--- config.mk ---
export PLATFORM = asap7
export DESIGN_NAME = manchester_frame_arbiter
export DESIGN_NICKNAME = d
export VERILOG_FILES = /design/src/rtl/manchester_frame_arbiter_pkg.sv /design/src/rtl/manchester_rr_arbiter.sv /design/src/rtl/manchester_frame_arbiter.sv
export SDC_FILE = /design/constraint.sdc
export NUM_CORES = 1
export LEC_CHECK = 0
export BUFFER_PORTS_ARGS = -buffer_cell BUFx4_ASAP7_75t_R
export CORE_MARGIN = 1
export CORE_UTILIZATION = 50
export CORNER = WC
export CTS_BUF_LIST = BUFx4_ASAP7_75t_R BUFx8_ASAP7_75t_R
export DETAILED_ROUTE_END_ITERATION = 7
export GPL_ROUTABILITY_DRIVEN = 0
export PLACE_DENSITY = 0.78
export SETUP_SLACK_MARGIN = 15.0
export SLEW_MARGIN = 25
export SYNTH_ARGS = -nofsm -noshare
export SYNTH_HDL_FRONTEND = slang
export SYNTH_SLANG_ARGS = --single-unit
--- constraint.sdc ---
# times in ps, capacitances in fF
create_clock -name aclk -period 1150 [get_ports aclk]
set_clock_uncertainty 20 [all_clocks]
set_input_delay 115 -clock aclk [delete_from_list [all_inputs] [get_ports aclk]]
set_output_delay 115 -clock aclk [all_outputs]
set_load 5 [all_outputs]
--- src/rtl/manchester_frame_arbiter_pkg.sv ---
// Shared definitions for the Manchester TX framing arbiter: frame delimiter
// default, FSM state encoding and index-width helper.
package manchester_frame_arbiter_pkg;

    localparam logic [7:0] SYNC_SYMBOL_DEFAULT = 8'hD5;

    typedef enum logic [2:0] {
        ST_IDLE,
        ST_SYNC,
        ST_HDR,
        ST_PAYLOAD,
        ST_GAP
    } state_t;

    function automatic int idx_width(input int n);
        return (n > 1) ? $clog2(n) : 1;
    endfunction

endpackage

--- src/rtl/manchester_rr_arbiter.sv ---
// Combinational round-robin select: first requester at or above ptr, wrapping
// back to source 0.
module manchester_rr_arbiter
    import manchester_frame_arbiter_pkg::*;
#(
    parameter int NUM_SRC = 4,
    localparam int IDX_W = idx_width(NUM_SRC)
) (
    input  logic [NUM_SRC-1:0] req,
    input  logic [IDX_W-1:0]   ptr,
    output logic [IDX_W-1:0]   gnt_idx,
    output logic               gnt_valid
);

    // One extra bit so ptr+offset can exceed NUM_SRC-1 before folding back.
    logic [IDX_W:0] cand;

    always_comb begin
        gnt_idx   = '0;
        gnt_valid = 1'b0;
        cand      = '0;
        for (int k = 0; k < NUM_SRC; k++) begin
            cand = {1'b0, ptr} + (IDX_W+1)'(k);
            if (cand >= (IDX_W+1)'(NUM_SRC)) begin
                cand = cand - (IDX_W+1)'(NUM_SRC);
            end
            if (!gnt_valid && req[cand[IDX_W-1:0]]) begin
                gnt_valid = 1'b1;
                gnt_idx   = cand[IDX_W-1:0];
            end
        end
    end

endmodule

--- src/rtl/manchester_frame_arbiter.sv ---
// Packet-granular round-robin arbiter feeding the Manchester TX escape stage;
// each frame is prefixed with SYNC and a source-ID byte flagged via tuser.
module manchester_frame_arbiter
    import manchester_frame_arbiter_pkg::*;
#(
    parameter int NUM_SRC    = 4,
    parameter int DATA_WIDTH = 8,
    parameter logic [DATA_WIDTH-1:0] SYNC_SYMBOL = DATA_WIDTH'(SYNC_SYMBOL_DEFAULT),
    parameter int IFG_CYCLES = 2,
    localparam int IDX_W = idx_width(NUM_SRC)
) (
    input  logic                          aclk,
    input  logic                          aresetn,
    input  logic [NUM_SRC*DATA_WIDTH-1:0] s_axis_tdata,
    input  logic [NUM_SRC-1:0]            s_axis_tvalid,
    output logic [NUM_SRC-1:0]            s_axis_tready,
    input  logic [NUM_SRC-1:0]            s_axis_tlast,
    output logic [DATA_WIDTH-1:0]         m_axis_tdata,
    output logic                          m_axis_tvalid,
    input  logic                          m_axis_tready,
    output logic                          m_axis_tlast,
    output logic                          m_axis_tuser,
    output logic                          busy,
    output logic [IDX_W-1:0]              grant_idx
);

    localparam int GAP_W = (IFG_CYCLES > 0) ? $clog2(IFG_CYCLES + 1) : 1;
    localparam logic [GAP_W-1:0] GAP_LAST = GAP_W'((IFG_CYCLES > 0) ? IFG_CYCLES - 1 : 0);

    if (DATA_WIDTH < IDX_W) begin : g_width_check
        $error("manchester_frame_arbiter: DATA_WIDTH must hold a source index");
    end

    state_t                state, state_next;
    logic [IDX_W-1:0]      ptr, ptr_next;
    logic [IDX_W-1:0]      grant_next;
    logic [GAP_W-1:0]      gap_cnt, gap_next;
    logic [DATA_WIDTH-1:0] data_next;
    logic                  valid_next, last_next, user_next;
    logic                  ld;
    logic [IDX_W-1:0]      arb_idx;
    logic                  arb_valid;
    logic [DATA_WIDTH-1:0] src_data;
    logic                  src_valid, src_last;
    logic [IDX_W-1:0]      ptr_after;

    manchester_rr_arbiter #(.NUM_SRC(NUM_SRC)) u_rr (
        .req       (s_axis_tvalid),
        .ptr       (ptr),
        .gnt_idx   (arb_idx),
        .gnt_valid (arb_valid)
    );

    assign ld        = !m_axis_tvalid || m_axis_tready;
    assign src_data  = s_axis_tdata[int'(grant_idx)*DATA_WIDTH +: DATA_WIDTH];
    assign src_valid = s_axis_tvalid[grant_idx];
    assign src_last  = s_axis_tlast[grant_idx];
    assign ptr_after = (grant_idx == IDX_W'(NUM_SRC - 1)) ? '0 : grant_idx + IDX_W'(1);
    assign busy      = (state != ST_IDLE);

    always_ff @(posedge aclk) begin
        if (!aresetn) begin
            state         <= ST_IDLE;
            ptr           <= '0;
            gap_cnt       <= '0;
            grant_idx     <= '0;
            m_axis_tdata  <= '0;
            m_axis_tvalid <= 1'b0;
            m_axis_tlast  <= 1'b0;
            m_axis_tuser  <= 1'b0;
        end else begin
            state         <= state_next;
            ptr           <= ptr_next;
            gap_cnt       <= gap_next;
            grant_idx     <= grant_next;
            m_axis_tdata  <= data_next;
            m_axis_tvalid <= valid_next;
            m_axis_tlast  <= last_next;
            m_axis_tuser  <= user_next;
        end
    end

    // A consumed output byte drains to a bubble unless a new byte is loaded over it.
    always_comb begin
        state_next    = state;
        ptr_next      = ptr;
        gap_next      = gap_cnt;
        grant_next    = grant_idx;
        data_next     = m_axis_tdata;
        valid_next    = m_axis_tvalid;
        last_next     = m_axis_tlast;
        user_next     = m_axis_tuser;
        s_axis_tready = '0;
        if (m_axis_tvalid && m_axis_tready) begin
            valid_next = 1'b0;
        end
        case (state)
            ST_IDLE: begin
                if (arb_valid) begin
                    grant_next = arb_idx;
                    state_next = ST_SYNC;
                end
            end
            ST_SYNC: begin
                if (ld) begin
                    data_next  = SYNC_SYMBOL;
                    user_next  = 1'b1;
                    last_next  = 1'b0;
                    valid_next = 1'b1;
                    state_next = ST_HDR;
                end
            end
            ST_HDR: begin
                if (ld) begin
                    data_next  = DATA_WIDTH'(grant_idx);
                    user_next  = 1'b1;
                    last_next  = 1'b0;
                    valid_next = 1'b1;
                    state_next = ST_PAYLOAD;
                end
            end
            ST_PAYLOAD: begin
                // Gated by aresetn so no byte is accepted in a cycle that aborts the frame.
                s_axis_tready[grant_idx] = ld && aresetn;
                if (ld && src_valid) begin
                    data_next  = src_data;
                    last_next  = src_last;
                    user_next  = 1'b0;
                    valid_next = 1'b1;
                    if (src_last) begin
                        ptr_next   = ptr_after;
                        gap_next   = '0;
                        state_next = (IFG_CYCLES > 0) ? ST_GAP : ST_IDLE;
                    end
                end
            end
            ST_GAP: begin
                if (!m_axis_tvalid) begin
                    if (gap_cnt == GAP_LAST) begin
                        gap_next   = '0;
                        state_next = ST_IDLE;
                    end else begin
                        gap_next = gap_cnt + GAP_W'(1);
                    end
                end
            end
            default: state_next = ST_IDLE;
        endcase
    end

endmodule

=== Yosys cells after proc, flatten, opt, wreduce, memory -nomap -nowiden ===
Index checks and enable logic that the tools add are counted.

* Bits in registers: 20
* Input bits: 43
* Output and inout bits: 18
* Word-level logic and storage cells: 122

* $add $sub $neg: 9
* Order comparisons: 10
* Eq/ne operators: 14
* Shifts and indexed selects: 1
* Multiplexer cells: 55
* Bitwise operators: 1
* Reduce and logical (&&, ||, !) cells: 24

{| class="wikitable"
|+ Operators by type and width
! operator !! count
|-
| variable part select 32 x 6 -> 8 bit || 1
|-
| 2-to-1 mux 2 bit || 13
|-
| 2-to-1 mux 8 bit || 3
|-
| one-hot mux 8 bit (3 select lines) || 1
|-
| 2-to-1 mux 3 bit || 7
|-
| 2-to-1 mux 1 bit || 18
|-
| < comparator 2 x 3 -> 1 bit (second input constant) || 5
|-
| one-hot mux 3 bit (5 select lines) || 1
|-
| inequality test 2 bit (second input constant) || 7
|-
| binary-select mux 1 bit (select 2 bit) || 6
|-
| >= comparator 3 bit (second input constant) || 3
|-
| AND reduction 4 bit || 2
|-
| subtractor 2 x 1 -> 2 bit (second input constant) || 4
|-
| logical AND 1 bit || 7
|-
| AND reduction 7 bit || 1
|-
| adder 2 x 2 -> 3 bit (second input constant) || 2
|-
| == test 3 x 2 -> 1 bit (second input constant) || 2
|-
| one-hot mux 1 bit (2 select lines) || 3
|-
| AND reduction 3 bit || 2
|-
| nonzero test 3 bit || 2
|-
| adder 2 x 1 -> 2 bit (second input constant) || 2
|-
| bitwise AND 4 bit || 1
|-
| logical NOT 1 bit || 4
|-
| 2-to-1 mux 4 bit || 1
|-
| other kinds (15) || 16
|}

=== Depth between registers and ports, before layout ===
Gate-level depths: netlist of run 1.

* Word-level depth: 16
* Depth in mapped cells: 8
* Depth with buffers taken out: 7

=== Modules after synthesis ===
A second synthesis of run 1 with hierarchy kept.

* Cell total of the unflattened synthesis: 220
* Area total of the unflattened synthesis: 24.976 sq um

{| class="wikitable"
|+ By module, submodules not included
! module !! instances !! cells each !! area each (sq um) !! sequential area each (sq um)
|-
| manchester_frame_arbiter || 1 || 206 || 23.722 || 5.832
|-
| manchester_rr_arbiter || 1 || 14 || 1.254 || 0.000
|}

=== Worst setup path before layout of run 1 ===
OpenSTA, ideal clock, no wires.

* Kind: flip-flop to flip-flop
* Start point: reg grant_idx[0]
* End point: reg ptr[0]
* Setup time: 7.9 ps
* Arrival time: 445.0 ps
* Data required time: 1122.1 ps
* Slack: 677.1 ps
* Stages on the path, launching flop included: 8
* Path buffers: 1
* Period minus slack after synthesis: 472.9 ps
* Cell sequence: DFFHQNx1 INVx1 OA211x2 OR4x1 AO211x2 OR3x1 OA211x2 BUFx6f

* Longest elaborated chain between the ends: 4
* Elaborated cells on any way between the ends: 9
* Classes of those cells: add/sub: 1; eq/ne: 1; mux: 5; reduce/logical: 2

{| class="wikitable"
|+ RTL lines
! element !! RTL line !! text
|-
| from (decl) || manchester_frame_arbiter.sv:24 || <nowiki>output logic [IDX_W-1:0] grant_idx</nowiki>
|-
| from (signal assigned) || manchester_frame_arbiter.sv:75 || <nowiki>grant_idx <= grant_next;</nowiki>
|-
| binary-select mux 1 bit (select 2 bit) || manchester_frame_arbiter.sv:56 || <nowiki>assign src_valid = s_axis_tvalid[grant_idx];</nowiki>
|-
| 2-to-1 mux 1 bit (implied by the code) || manchester_frame_arbiter.sv:56 ||
|-
| logical AND 1 bit || manchester_frame_arbiter.sv:125 || <nowiki>if (ld && src_valid) begin</nowiki>
|-
| AND reduction 3 bit (no line) || -- ||
|-
| to (signal assigned) || manchester_frame_arbiter.sv:73 || <nowiki>ptr <= ptr_next;</nowiki>
|-
| to (decl) || manchester_frame_arbiter.sv:35 || <nowiki>logic [IDX_W-1:0] ptr, ptr_next;</nowiki>
|}

Several ways; a longest one is shown, not always the timed one. The select of a mux whose other input is x is not followed.
A chain may end at the register's enable or synchronous reset.

=== Worst setup path in the final report of run 1 ===
* Start point: reg grant_idx[0]
* End point: reg m_axis_tdata[3]

* Longest elaborated chain between the ends: 5
* Elaborated cells on any way between the ends: 8
* Classes of those cells: eq/ne: 1; shift: 1; mux: 4; reduce/logical: 2

{| class="wikitable"
|+ RTL lines
! element !! RTL line !! text
|-
| branches (longest 5 deep; another with variable part select 32 x 6 -> 8 bit) || -- ||
|-
| to (signal assigned) || manchester_frame_arbiter.sv:76 || <nowiki>m_axis_tdata <= data_next;</nowiki>
|-
| to (decl) || manchester_frame_arbiter.sv:18 || <nowiki>output logic [DATA_WIDTH-1:0] m_axis_tdata,</nowiki>
|}

Several ways; the timed one is not identified. The select of a mux whose other input is x is not followed.

==> results of run 1 <==
==> cell usage after synthesis (all sizes together) <==
| library cell | instances |
|---|---|
| NAND3 | 1 |
| AND3 | 11 |
| OR3 | 10 |
| XOR2 | 2 |
| OR4 | 4 |
| AO32 | 2 |
| OA211 | 23 |
| AO211 | 1 |
| NOR2 | 7 |
| OA21 | 7 |
| AO21 | 19 |
| DFFHQN | 20 |
| OA31 | 1 |
| INV | 44 |
| AO222 | 1 |
| AO221 | 3 |
| OA33 | 1 |
| MAJ | 1 |
| AND5 | 4 |
| AND2 | 9 |
| BUF | 16 |
| NAND2 | 30 |
| OR2 | 5 |
| AOI21 | 7 |
| AND4 | 1 |
==> power groups by stage <==
stage	clock, mW	sequential (mW)	combinational (mW)
6_report	0.00960	0.0326	0.0896
5_1_grt	0.0102	0.0332	0.0939
4_1_cts	0.00974	0.0326	0.0898
3_5_place_dp	0	0.0333	0.0896
3_3_place_gp	0	0.0372	0.0829
2_1_floorplan	0	0.0300	0.0785
==> how the worst max path moves through the flow <==
stage	cells after the start	end	slack (ps)	startpoint
CTS	4	s_axis_tready[3]	546	state[0]
finish	6	m_axis_tdata[3]	547	grant_idx[0]
global placement	6	m_axis_tdata[3]	558	grant_idx[0]
global route	6	m_axis_tdata[5]	520	grant_idx[0]
floorplan	7	ptr[0]	677	grant_idx[0]
detailed placement	6	m_axis_tdata[3]	551	grant_idx[0]
==> routing by layer <==
layer,vias to the layer above,track usage
M2,1020,0.184
M1,880,-
M5,0,0.0341
M7,-,0
M3,152,0.145
M4,41,0.0404
M6,0,0
==> final cells by class <==
class	count	area, um2
multi-input cells	150	15.2
repair buffers	62	6.53
flip-flops and latches	20	5.85
inverters	44	1.95
well taps	50	1.46
fillers	283	15.2
clock buffers	4	0.408
==> flip-flops by register name, indices dropped and copies added (netlist names) <==
signal         count
state              3
gap_cnt            2
m_axis_tuser       1
m_axis_tdata       8
m_axis_tvalid      1
ptr                2
grant_idx          2
m_axis_tlast       1
==> cell usage in the layout (no fill, tap or decap), drive strengths merged, types with 4 or more instances in the layout <==
cell,n
BUF,66
AND5,4
OR4,4
DFFHQN,20
OR3,10
INV,44
OA211,23
AOI21,7
AO21,19
NOR2,7
NAND2,30
OR2,5
AND2,9
AND3,11
OA21,7
==> critical path, stage by stage, from the launching register on <==
cell	delay, ps
DFFHQNx1	146
INVx1	94
OA211x2	95
OR3x1	56
AO21x2	75
OR4x1	72
AOI21x1	18
==> kinds of logic after synthesis <==
family | synth area share
compound gates | 0.300
flops | 0.239
simple gates | 0.304
xor+xnor | 0.0131
fa+ha+maj | 0.00537
buf+inv | 0.138
==> through the flow <==
stage               cells  power, mW
finish                330      0.132
global route          330      0.137
CTS                   330      0.132
detailed placement    326      0.123
global placement      324      0.120
floorplan             230      0.109
==> results by group, run 1 <==
Final layout
  – N_diodes: 0
  – Fin area: 31.4 um2
  – Nets@finish: 324
  – Core Util, Final: 0.673
  – Share of layout cells above drive strength 1: 0.432
  – Synth-to-Final Area Change: 28.7%

Synthesis
  – Synthesized cell area: 24.4 um2
  – Syn_nets: 273
  – Yosys cell types: 29
  – Sequential fraction of the synthesis area: 0.239
  – #FFs+latches synth: 20
  – Top-area cell type share of the netlist area: 0.239
  – Biggest area consumer among synthesized cells: DFFHQNx1
  – Yosys warns: 1
  – Synth area leaders: DFFHQNx1 24%, OA211x2 11%, NAND2x1 11%
  – Post-Syn Instances: 230
  – Mean area per synthesized cell: 0.106 um2

Placed design
  – Port Buffers: 60
  – Dpl cell area: ~31 um2
  – Dpl ws: 551 ps
  – Detailed placement HPWL: 416 um

Setup path
  – WP data arrival: 635 ps
  – Setup slack, reg-to-reg: approximately 550 ps
  – Crit path launch type: register
  – Reg-to-reg endpoint: m_axis_tdata[3]
  – Worst Reg-to-Reg Cells: 6
  – Critical path class: register to register
  – Worst EP required: between 1000 and 1500 ps
  – Crit path capture type: register
  – Worst r2r src: grant_idx[0]
  – Max FO, Critical Path: 18

STA
  – Fin crit period: roughly 600 ps
  – Setup WS post-layout: about 550 ps
  – Tcrit/Tclk final: 0.524
  – Worst hold margin: 77.5 ps
  – RSZ-0062 raised after global routing: false
  – Max Fclk: approximately 1.7 GHz
  – Max Slew Vio Count: 0
  – Total negative slack: 0 ps
  – Hold Vio Cnt, Final: 0
  – Worst-Margin Slew: 160 ps
  – # setup viols final: 0
  – Slew margin rel.: 0.501

Routing
  – Top Layer Used: M5
  – Via density: 6.34
  – Wire length per cell: 1.55 um
  – Vias: 2093
  – M2 wire length: 189 um
  – M3 WL post-DR: ~220 um
  – DRT antenna net count: 0
  – Total Wirelength: 511 um
  – First DRT Iteration DRCs: between 50 and 60
  – M4 routed WL: 63 um
  – DR DRC count: 0
  – TritonRoute pass-1 iters: 4

Clock tree
  – Clock slew at reported path FFs: 33 ps
  – Clock Tree Root: BUFx4
  – Clk sinks: 20
  – CTS tree: built
  – Total CTS buffers: 3
  – Setup Buffers After CTS: 0
  – Max clock buf depth: 2
  – Later-pin clock latency in the skew report: 73 ps
  – H-Tree Depth: 1
  – Post-CTS Resized: 0
  – CTS Hold Bufs: 0

Floorplan
  – Vert. Die Dim: 8.99 um
  – Cell Rows: 25
  – Die footprint: 80.8 um2
  – Initial Utilization: 0.523
  – Ports: between 60 and 70
  – Core area: 46.7 um2
  – Die width: between 8 and 9 um

Power and ir drop
  – Proportion of power drawn by the clock network: 0.073
  – Pwr dens: 4200 nW/um2
  – Sw frac: 0.418
  – Sequential Power Share: 0.247
  – Comb pwr share: 0.680
  – P_int: 0.0763 mW
  – Sw Pwr: 0.0552 mW
  – Worst ir drop on vdd: 1.17 mV
  – Leakage: roughly 400 nW

GRT
  – Vias in the first global route: slightly above 2000
  – GRT Total Usage: 0.0821
  – Largest net degree at the start of global routing: 21
  – Remaining global-route overflow: 0
  – Global-route wire length before repair: approximately 850 um

Run
  – Count of max-cap constraint violations: 0

Hold path
  – Min-delay worst type: input pin to register
  – Hold path cells: 2
  – WHS Endpoint: m_axis_tdata[1]
  – Hold Crit Start: aresetn

Status
  – Outcome: finished clean
Power figures use the tool's default switching activity.
==> run 2, diff against run 1 <==
--- a/config.mk
+++ b/config.mk
@@ -7,7 +7,7 @@
 export LEC_CHECK = 0
 export BUFFER_PORTS_ARGS = -buffer_cell BUFx4_ASAP7_75t_R
 export CORE_MARGIN = 1
-export CORE_UTILIZATION = 50
+export CORE_UTILIZATION = 48
 export CORNER = WC
 export CTS_BUF_LIST = BUFx4_ASAP7_75t_R BUFx8_ASAP7_75t_R
 export DETAILED_ROUTE_END_ITERATION = 7
==> constraint.sdc (replaced) <==
# times in ps, capacitances in fF
create_clock -name aclk -period 510 [get_ports aclk]
set_clock_uncertainty 20 [all_clocks]
set_input_delay 51 -clock aclk [delete_from_list [all_inputs] [get_ports aclk]]
set_output_delay 51 -clock aclk [all_outputs]
set_load 5 [all_outputs]
==> run 2 against run 1 <==
Net effect:
- first-iteration DRC count fell by 62%
- combinational power rose by 140%
- clock-buffer cell count did not move
- sequential power rose by 100%
- sequential cell count did not move
- highest routed layer unchanged
==> results by group, run 2 (same netlist as run 1, synthesis figures left out) <==
Status
  – Outcome: finished clean

Final layout
  – Filler Cell Count: 288 (+1.8%)
  – Reg with most FFs: m_axis_tdata
  – Largest registers: m_axis_tdata x8, state x3
  – N_diodes: 0 (unchanged)
  – Synth-to-Final Area Change: 30.9%
  – Share of layout cells above drive strength 1: 0.453 (+0.0211)
  – Max FFs per register: 8 (unchanged)
  – Most common library cell in the layout ignoring fill and taps: BUFx4
  – Sequential standard cell area: 5.85 um2 (unchanged)
  – Nets@finish: 333 (+2.8%)
  – Multi-input logic area: 15.2 um2 (unchanged)
  – Core Util, Final: 0.644 (-0.0296)
  – Most frequent cells in the layout: 64 x BUFx4, 41 x INVx1, 30 x NAND2x1

Routing
  – Total Wirelength: 531 um (+3.9%)
  – Vias: 2161 (+3.2%)
  – DRT antenna net count: 0 (unchanged)
  – Wire length per cell: 1.56 um (+0.56%)
  – First DRT Iteration DRCs: 21 (-62%)
  – Via density: 6.34 (about the same)
  – TritonRoute pass-1 iters: 3 (-1)
  – DR DRC count: 0 (unchanged)

Setup path
  – Setup slack, reg-to-reg: 33 ps (-514 ps)
  – Worst Reg-to-Reg Cells: 7 (+1)
  – Crit path capture type: output pin
  – Reg-to-reg endpoint: m_axis_tdata[3]
  – Crit path launch type: register
  – WP data arrival: 417 ps (-218 ps)
  – Worst r2r src: grant_idx[1]
  – Worst EP required: 439 ps (-743 ps)
  – Critical path class: register to output pin
  – Max FO, Critical Path: 8 (-10)

Power and ir drop
  – Pwr dens: 9450 nW/um2 (+130%)
  – Leakage: 410 nW (+1.9%)
  – Worst ir drop on vdd: 2.92 mV (+150%)

Clock tree
  – H-Tree Depth: 1 (unchanged)
  – Total CTS buffers: 3 (unchanged)
  – CTS tree: built
  – CTS Hold Bufs: 0 (unchanged)
  – Clock Tree Root: BUFx4
  – Clock slew at reported path FFs: 33 ps (about the same)
  – Clk sinks: 20 (unchanged)
  – Later-pin clock latency in the skew report: 74 ps (about the same)
  – Max clock buf depth: 2 (unchanged)

Floorplan
  – Initial Utilization: 0.492 (-0.0317)
  – Cell Rows: 26 (+4.0%)
  – Ports: 61 (unchanged)
  – Die footprint: 83.4 um2 (+3.2%)
  – Die width: 9.13 um (+1.6%)
  – Core area: 49.7 um2 (+6.4%)
  – Vert. Die Dim: 9.13 um (+1.6%)

STA
  – Max Fclk: 2.05 GHz
  – Total negative slack: 0 ps (unchanged)
  – Worst hold margin: 15.4 ps (-62.1 ps)
  – Slew margin rel.: 0.586 (+0.0848)
  – Worst-Margin Slew: 132 ps (-27.1 ps)
  – Max Slew Vio Count: 0 (unchanged)
  – Fin crit period: 488 ps
  – Hold Vio Cnt, Final: 0 (unchanged)
  – RSZ-0062 raised after global routing: false
  – Tcrit/Tclk final: 0.956
  – # setup viols final: 0 (unchanged)

Placed design
  – Detailed placement HPWL: 429 um (+3.3%)
  – Port Buffers: 60 (unchanged)

Run
  – Count of max-cap constraint violations: 0 (unchanged)

GRT
  – Largest net degree at the start of global routing: 32 (+52%)
  – Remaining global-route overflow: 0 (unchanged)
  – Global-route wire length before repair: 888 um (+4.5%)
  – Vias in the first global route: 1996 (-2.0%)
  – GRT Total Usage: 0.0798 (-0.00227)

Hold path
  – Hold Crit Start: aresetn
  – Min-delay worst type: input pin to register
  – Hold path cells: 2 (unchanged)
  – WHS Endpoint: gap_cnt[1]
run 2: changes by cell type in the layout (fill, tap and decap cells not counted):
cell / change
BUFx10: -2
INVx1: -1
BUFx6f: +1
BUFx2: +9
BUFx3: +1
INVx2: +1
run 2: how the worst max path moves through the flow:
| stage | start | endpoint | depth (start not counted) |
|---|---|---|---|
| 4_1_cts | state[0] | s_axis_tready[2] | 4 |
| 5_1_grt | state[0] | s_axis_tready[2] | 4 |
| 3_3_place_gp | grant_idx[1] | m_axis_tdata[1] | 7 |
| 6_report | state[0] | s_axis_tready[2] | 4 |
| 2_1_floorplan | grant_idx[0] | ptr[0] | 7 |
| 3_5_place_dp | grant_idx[1] | m_axis_tdata[1] | 7 |
run 2: where the power goes:
group	switching (mW)	leakage [nW]	total [mW]	internal, mW
sequential	0.00877	54.6	0.0667	0.0578
clock	0.0110	6.60	0.0220	0.0110
combinational	0.108	348	0.214	0.105
run 2: per-layer routing:
layer | share of wire | track usage | up-vias | wire length, um
M1 | - | - | 898 | -
M2 | 0.38 | 0.179 | 1077 | 201
M3 | 0.46 | 0.146 | 144 | 242
M4 | 0.11 | 0.0330 | 42 | 56
M5 | 0.058 | 0.0320 | 0 | 31
M6 | 0 | 0 | 0 | 0
M7 | 0 | 0 | - | 0
run 2: metrics by stage:
stage               total power [mW]  area (um2)  instances  worst slack, ps
finish                         0.302        32.0        341             22.4
global route                   0.313        32.0        341             15.2
CTS                            0.302        32.0        341             25.9
detailed placement             0.277        31.3        334             37.2
global placement               0.276        31.3        334             42.3
floorplan                      0.244        24.4        230             37.1
run 2: repair_timing:
action | in CTS | in global routing
endpoints found under the setup margin | 4 | 0
resized for setup | 5 | 0
setup buffers | 3 | 0
run 2: critical path, stage by stage, from the launching register on:
cell	delay, ps
DFFHQNx1	120
INVx2	29
AND3x1	70
AND5x1	74
BUFx4	48
run 2: cell type report:
type,count,share of cell area
Tap cell,52,0.0474
Inverter,44,0.0616
Clock buffer,4,0.0128
Timing Repair Buffer,71,0.219
Multi-Input combinational cell,150,0.476
Sequential cell,20,0.183
